[src/rtl/mem_stage_pkg.sv]
// Shared types and constants for the MEM-stage data-access controller.
// The timeout counter width is derived from the timeout depth by a helper function.
package mem_stage_pkg;

    typedef enum logic [1:0] {
        IDLE = 2'd0,
        WAIT = 2'd1,
        DONE = 2'd2
    } state_e;

    // Any set bit under this mask makes a word access misaligned.
    localparam logic [1:0] WORD_ALIGN_MASK = 2'b11;

    function automatic int tmo_cnt_width(input int cycles);
        return (cycles > 2) ? $clog2(cycles) : 1;
    endfunction

endpackage

[src/rtl/mem_timeout_counter.sv]
// Counts cycles spent waiting for the data memory.
// Flags expiry once TIMEOUT_CYCLES-1 has been reached.
module mem_timeout_counter
    import mem_stage_pkg::*;
#(
    parameter int TIMEOUT_CYCLES = 255
) (
    input  logic clk,
    input  logic reset,
    input  logic clear,
    input  logic enable,
    output logic expired
);

    localparam int CW = tmo_cnt_width(TIMEOUT_CYCLES);
    localparam logic [CW-1:0] LAST = CW'(TIMEOUT_CYCLES - 1);

    logic [CW-1:0] count_q, count_d;

    assign expired = (count_q == LAST);

    // Holds at the terminal value so the count can never wrap back to zero.
    always_comb begin
        count_d = count_q;
        if (clear) begin
            count_d = '0;
        end else if (enable && !expired) begin
            count_d = count_q + CW'(1);
        end
    end

    always_ff @(posedge clk or posedge reset) begin
        if (reset) begin
            count_q <= '0;
        end else begin
            count_q <= count_d;
        end
    end

endmodule

[src/rtl/mem_stage_access_unit.sv]
// MEM-stage data-access controller: req/ack handshake to data memory, pipeline
// stall while an access is outstanding, misalignment and timeout reporting.
//   state | meaning
//   IDLE  | no access outstanding; an aligned access stalls and issues a request
//   WAIT  | request held on the bus until ack or timeout
//   DONE  | access complete; pipeline advances at this edge
module mem_stage_access_unit
    import mem_stage_pkg::*;
#(
    parameter int DATA_WIDTH     = 32,
    parameter int ADDR_WIDTH     = 32,
    parameter int TIMEOUT_CYCLES = 255
) (
    input  logic                  clk,
    input  logic                  reset,
    input  logic                  in_Valid,
    input  logic [ADDR_WIDTH-1:0] in_ALUResult,
    input  logic [DATA_WIDTH-1:0] in_WriteData,
    input  logic                  in_CtrlMemRead,
    input  logic                  in_CtrlMemWrite,
    output logic                  mem_req,
    output logic                  mem_we,
    output logic [ADDR_WIDTH-1:0] mem_addr,
    output logic [DATA_WIDTH-1:0] mem_wdata,
    input  logic [DATA_WIDTH-1:0] mem_rdata,
    input  logic                  mem_ack,
    output logic [DATA_WIDTH-1:0] out_MemoryData,
    output logic                  out_Stall,
    output logic                  out_Done,
    output logic                  out_MisalignedError,
    output logic                  out_TimeoutError
);

    state_e state_q, state_d;

    logic                  access;
    logic                  misaligned;
    logic                  start;
    logic                  expired;
    logic                  mem_req_q;
    logic                  mem_we_q;
    logic [ADDR_WIDTH-1:0] mem_addr_q;
    logic [DATA_WIDTH-1:0] mem_wdata_q;
    logic [DATA_WIDTH-1:0] mem_data_q;
    logic                  timeout_err_q;

    assign access     = in_Valid & (in_CtrlMemRead | in_CtrlMemWrite);
    assign misaligned = |(in_ALUResult[1:0] & WORD_ALIGN_MASK);
    assign start      = (state_q == IDLE) & access & ~misaligned;

    mem_timeout_counter #(
        .TIMEOUT_CYCLES(TIMEOUT_CYCLES)
    ) u_timeout (
        .clk    (clk),
        .reset  (reset),
        .clear  (start),
        .enable (state_q == WAIT),
        .expired(expired)
    );

    always_ff @(posedge clk or posedge reset) begin
        if (reset) begin
            state_q <= IDLE;
        end else begin
            state_q <= state_d;
        end
    end

    always_comb begin
        state_d = state_q;
        case (state_q)
            IDLE:    if (start) state_d = WAIT;
            WAIT:    if (mem_ack || expired) state_d = DONE;
            DONE:    state_d = IDLE;
            default: state_d = IDLE;
        endcase
    end

    // Input-dependent outputs are gated so reset clears them without waiting for an edge.
    always_comb begin
        out_Stall           = !reset && (start || (state_q == WAIT));
        out_Done            = (state_q == DONE);
        out_MisalignedError = !reset && (state_q == IDLE) && access && misaligned;
    end

    always_ff @(posedge clk or posedge reset) begin
        if (reset) begin
            mem_req_q     <= 1'b0;
            mem_we_q      <= 1'b0;
            mem_addr_q    <= '0;
            mem_wdata_q   <= '0;
            mem_data_q    <= '0;
            timeout_err_q <= 1'b0;
        end else if (start) begin
            mem_req_q   <= 1'b1;
            mem_we_q    <= in_CtrlMemWrite;
            mem_addr_q  <= in_ALUResult;
            mem_wdata_q <= in_WriteData;
        end else if (state_q == WAIT) begin
            if (mem_ack) begin
                mem_req_q <= 1'b0;
                if (!mem_we_q) mem_data_q <= mem_rdata;
            end else if (expired) begin
                mem_req_q     <= 1'b0;
                timeout_err_q <= 1'b1;
                if (!mem_we_q) mem_data_q <= '0;
            end
        end
    end

    assign mem_req          = mem_req_q;
    assign mem_we           = mem_we_q;
    assign mem_addr         = mem_addr_q;
    assign mem_wdata        = mem_wdata_q;
    assign out_MemoryData   = mem_data_q;
    assign out_TimeoutError = timeout_err_q;

endmodule

[config.mk]
export PLATFORM = asap7
export DESIGN_NAME = mem_stage_access_unit
export DESIGN_NICKNAME = d
export VERILOG_FILES = /design/src/rtl/mem_stage_pkg.sv /design/src/rtl/mem_timeout_counter.sv /design/src/rtl/mem_stage_access_unit.sv
export SDC_FILE = /design/constraint.sdc
export NUM_CORES = 1
export LEC_CHECK = 0
export ABC_AREA = 1
export BUFFER_PORTS_ARGS = -buffer_cell BUFx2_ASAP7_75t_R
export CAP_MARGIN = 20
export CORE_UTILIZATION = 40
export CORNER = TC
export DETAILED_ROUTE_END_ITERATION = 16
export HOLD_SLACK_MARGIN = 5.0
export SETUP_SLACK_MARGIN = 50.0
export SLEW_MARGIN = 20
export SYNTH_ARGS = -nofsm -noshare
export SYNTH_HDL_FRONTEND = slang
export SYNTH_HIERARCHICAL = 1
export SYNTH_MINIMUM_KEEP_SIZE = 0
export SYNTH_SLANG_ARGS = --single-unit
[constraint.sdc]
# times in ps, capacitances in fF
create_clock -name clk -period 770 [get_ports clk]
set_input_delay 154 -clock clk [delete_from_list [all_inputs] [get_ports clk]]
set_output_delay 154 -clock clk [all_outputs]
set_load 0.5 [all_outputs]
* After elaboration in Yosys (flattened, before gate mapping)
Cells that the tools add are included.
** Storage, ports and cells
- Register bits :: 109
- Bits of input ports :: 102
- Word-level logic and storage cells :: 54
- Output and inout bits :: 102
** Cells by class
- Bitwise gates (word level) :: 8
- Equality and inequality tests :: 5
- Reduce and logical (&&, ||, !) cells :: 19
- Add/sub/neg operators :: 1
- Mux-type cells :: 13
** Operator list (number)
- $mux W32 :: 4
- $mux W8 :: 2
- $add A8 B1 Y8 const B :: 1
- $eq A8 B8 Y1 const B :: 1
- $reduce_and A4 Y1 :: 2
- $reduce_bool A2 Y1 :: 3
- $logic_and A1 B1 Y1 :: 5
- $mux W1 :: 4
- $mux W2 :: 2
- $ne A2 B2 Y1 const B :: 2
- $not A1 Y1 :: 4
- $pmux W2 S2 :: 1
- $reduce_and A2 Y1 :: 2
- $and A1 B1 Y1 :: 3
- $reduce_bool A3 Y1 :: 1
- $eq A2 B1 Y1 const B :: 1
- $eq A2 B2 Y1 const B :: 1
- $logic_not A1 Y1 :: 2
- $logic_not A2 Y1 :: 1
- $logic_or A1 B1 Y1 :: 2
- $reduce_or A2 Y1 :: 1
- $or A1 B1 Y1 :: 1

* Logic depth before layout (Yosys ltp)
- Depth after elaboration :: 6
- Depth in mapped cells :: 10
- Mapped depth without buffers :: 9

* By module
Netlist, hierarchy kept.
** Modules (own cells, without submodules)
- mem_stage_access_unit :: times used 1, area each 83.631 um2, cells an instance 558, seq. area each 38.287 um2
- mem_timeout_counter :: times used 1, area each 8.340 um2, cells an instance 62, seq. area each 3.033 um2

* Least setup slack after synthesis
OpenSTA, ideal clock, no wires.
- Kind :: input-to-output
- Start point :: in reset
- End point :: out out_MisalignedError
- Arrival :: 530.1 ps
- Data required time :: 616.0 ps
- Path slack :: 85.9 ps
- Path buffers :: 0
- Cell stages on the path :: 2
- Cell sequence :: INVx1 -> AND3x1
** Between the ends
- Cells in the longest elaborated chain, start to end :: 4
** Ends and longest elaborated chain
- start: declaration :: line mem_stage_access_unit.sv:15 : input logic reset,
- $logic_not A1 Y1 (no line)
- $logic_and A1 B1 Y1 (3 in series) :: line mem_stage_access_unit.sv:83 : out_MisalignedError = !reset && (state_q == IDLE) && access && misaligned;
- end: declaration :: line mem_stage_access_unit.sv:30 : output logic out_MisalignedError,
Every way passes these cells.

* Worst setup path after layout
- Start point :: in in_ALUResult[0]
- End point :: out out_Stall
** Between the ends
- Cells in the longest elaborated chain, start to end :: 5
** Ends and longest elaborated chain
- start: declaration :: line mem_stage_access_unit.sv:17 : input logic [ADDR_WIDTH-1:0] in_ALUResult,
- $reduce_or A2 Y1 :: line mem_stage_access_unit.sv:48 : assign misaligned = |(in_ALUResult[1:0] & WORD_ALIGN_MASK);
- $not A1 Y1 :: line mem_stage_access_unit.sv:49 : assign start = (state_q == IDLE) & access & ~misaligned;
- $and A1 B1 Y1 :: line mem_stage_access_unit.sv:49
- $logic_or A1 B1 Y1 :: line mem_stage_access_unit.sv:81 : out_Stall = !reset && (start || (state_q == WAIT));
- $logic_and A1 B1 Y1 :: line mem_stage_access_unit.sv:81
- end: declaration :: line mem_stage_access_unit.sv:28 : output logic out_Stall,
Every way passes these cells.

==> impl_metrics.toml <==
[global_routing]
gr-usage-all-layers_pct = 7.99
grt_overflow = 0
grt_pass1_wl_mm = 3.05
grt_pass1_vias = 5918
grt_max_degree = 65

[timing]
slew_headroom_pct = 26.6
worst_clock_skew_ps = 5.15
hold_viol = 0
final-max-slew-violation-count = 0
setup_tns_ps = 0
worst_pin_slew_ps = 235
setup_viol = 0
period_needed_ps = 527
period_share_pct = 68.5
rsz0062_at_grt = "no"
fmax_mhz = 1900

[logic_synthesis]
yosysSeqAreaShare_pct = 44.9
synth_xor_area_share_pct = 0.174
synth_compound_area_share_pct = 18.9
ys_ff_latch = 109
yosysUniqueCellTypes = 28
synthSimpleGateAreaFrac_pct = 25.1
syn_avg_cell_area_sq_um = 0.148
synth_cells = 620
synthAdderAreaFrac_pct = 0
synth_comb_area_leader = "simple AND/OR/NAND/NOR gates"
netlist_area_sq_um = 92.0
synth_warnings = 33

[drt]
vias_per_cell = 6.11
avgRoutedWirePerCell_um = 1.87
num_vias = 6250
first_pass_iters = 2
routed_wirelength_mm = 1.91
drtAntennaViolNets = 0
routed-wl-m4_um = 133
wl_m2_um = 720
initialDrtViolationCount = 121
m3_length_um = 912
drc = 0

[floorplan]
die_x_um = 17.2
ioPinCount = 204
die_height_um = 17.2
initial_core_util_pct = 41.0
core_region_area_sq_um = 225
rows = 55
fp.dieArea_sq_um = 295

[final_layout]
final_cell_mix = "BUFx2, OAI21x1, INVx1"
drive_gt1_share_pct = 27.5
fin_nets = 1010
nFillCells = 1302
antennaDiodeCount = 0
area_delta_synth_final_pct = 22.3
seq_area_sq_um = 41.3
multi_input_area_sq_um = 40.6
layout_commonest_cell = "BUFx2"

[clock_network]
clock_path_buffers = 2
cts-root-buf = "BUFx4"
cts_sinks = 109
hold_buffers = 0
clk_latency_ps = 68
cts_tree = "built"
ctsHtreeMaxLevel = 3
cts_resized = 0
cts_made_buffers = 9
clkTransAtPathRegs_ps = 32
cts_setup_buffers = 0

[power]
swShare_pct = 38.8
combPwrFrac_pct = 39.8
clockPowerShare_pct = 18.7
seqPwrFrac_pct = 41.5
power.leakage_nw = 67.9
total_power_mw = 0.504
internal_power_mw = 0.308
power_density_nw_per_um2 = 4480
vdd_drop_max_mv = 1.42
power_switching_mw = 0.195

[placed_design]
hpwlAfterDp_mm = 1.37
io_buffers = 203
place.gp.congestion = 0.534

[worst_setup_path]
worst_ep_required_time_ps = 616
cp_max_fo = 64
crit_top_cell = "BUFx2"
critPathArrivalTime_ps = 373
start_kind = "input port"
crit_slowest_cell = "NAND2x2"
crit_type = "in -> out"
crit_chain = "BUFx2, NOR2x1, BUFx6f, NAND2x2, AOI21x1, BUFx2"
slowest_delay_ps = 59
end_kind = "output port"

[run_status]
outcome = "finished clean"

[flow_run]
max_cap_violations = 0

[worst_hold_path]
hp-class = "reg -> reg"
[logic make-up (layout without fill, tap and decap cells)]
family	after synthesis	in the layout
buffers and inverters	159	345
AOI/OAI and AO/OA	149	149
other	2	109
xor gates and xnor gates	1	1
and+or+nand+nor	200	200
DFF	109	109
[state kept, by name (all words and copies together) (netlist names)]
signal,flops
mem_addr,32
mem_req,1
mem_wdata,32
mem_we,1
out_MemoryData,32
out_TimeoutError,1
state_q,2
u_timeout/count_q,8
[layer usage]
metal / GRT usage (%) / part of all wire (%)
M5: 4.22 / 7.4
M6: 0 / 0
M7: 0 / 0
M4: 2.16 / 7.0
M3: 15.2 / 48
M2: 17.8 / 38
[metrics by stage]
step / hold WS (ps) / utilization, % / setup slack (ps) / area, sq um / cells
after floorplan: 55.1 / - / 85.9 / 96.7 / 727
after global placement: 59.6 / 49.3 / 263 / 111 / 1007
after detailed placement: 59.1 / 49.3 / 260 / 111 / 1007
after CTS: 58.6 / 50.1 / 259 / 112 / 1023
after global routing: 60.1 / 50.1 / 231 / 112 / 1023
final: 57.9 / 50.1 / 243 / 112 / 1023
[power by group through the flow]
stage          combinational (mW)  sequential, mW  clock [mW]
5_1_grt                     0.214           0.211       0.102
4_1_cts                     0.204           0.209      0.0976
3_5_place_dp                0.204           0.214           0
2_1_floorplan               0.140           0.213           0
6_report                    0.200           0.209      0.0945
3_3_place_gp                0.204           0.214           0
[layout make-up]
type / instances / share of cell area, %
inverters: 120 / 4.82
well taps: 110 / 2.85
clock inverters: 5 / 0.454
flip-flops and latches: 109 / 36.7
clock buffers: 11 / 1.15
repair buffers: 209 / 13.7
tie cells: 109 / 4.24
multi-input cells: 350 / 36.1
[critical path, delay by kind of cell]
| family | cells | cell delay [ps] |
|---|---|---|
| AO/OA/AOI/OAI | 1 | 16 |
| buffers and inverters | 3 | 93 |
| AND/OR/NAND/NOR | 2 | 77 |
[cells in the mapped netlist]
| master | instances | share of area (%) |
|---|---|---|
| NOR2x1 | 10 | 0.95 |
| NAND3x1 | 65 | 11 |
| BUFx12f | 3 | 0.86 |
| NAND2x2 | 7 | 1.1 |
| OA21x2 | 2 | 0.22 |
| BUFx2 | 13 | 1.0 |
| BUFx4 | 1 | 0.11 |
| BUFx5 | 4 | 0.51 |
| DFFASRHQNx1 | 109 | 45 |
| NOR2x2 | 4 | 0.63 |
| AO21x1 | 2 | 0.19 |
| AND3x1 | 1 | 0.095 |
| INVx2 | 2 | 0.13 |
| OAI21x1 | 137 | 17 |
| AND2x4 | 1 | 0.16 |
| AND2x2 | 4 | 0.38 |
| BUFx6f | 9 | 1.4 |
| BUFx4f | 7 | 0.89 |
| INVx1 | 116 | 5.5 |
| AOI21x1 | 7 | 0.89 |
| XOR2x2 | 1 | 0.17 |
| INVx4 | 2 | 0.19 |
| NAND2x1 | 105 | 10 |
| AOI211x1 | 1 | 0.19 |
| OR2x2 | 1 | 0.095 |
| TIEHIx1 | 2 | 0.095 |
| BUFx3 | 2 | 0.19 |
| NOR3x1 | 2 | 0.35 |
[path summary, 6_finish.rpt]
| kind | startpoint | endpoint | slack (ps) | cells past startpoint |
|---|---|---|---|---|
| setup / recovery | in_ALUResult[0] | out_Stall | 243 | 6 |
| hold / removal | mem_req$_DFFE_PP0P_ | mem_req$_DFFE_PP0P_ | 58 | 1 |
| setup reg to reg | state_q[0]$_DFFE_PP0P_ | mem_addr[4]$_DFFE_PP0P_ | 379 | 6 |
| hold reg to reg | mem_req$_DFFE_PP0P_ | mem_req$_DFFE_PP0P_ | 58 | 1 |
| max in group asynchronous | reset | out_MemoryData[24]$_DFFE_PP0P_ | 489 | 3 |
| min in group asynchronous | reset | u_timeout/count_q[2]$_DFFE_PP0P_ | 100 | 2 |
Power figures use the tool's default switching activity.
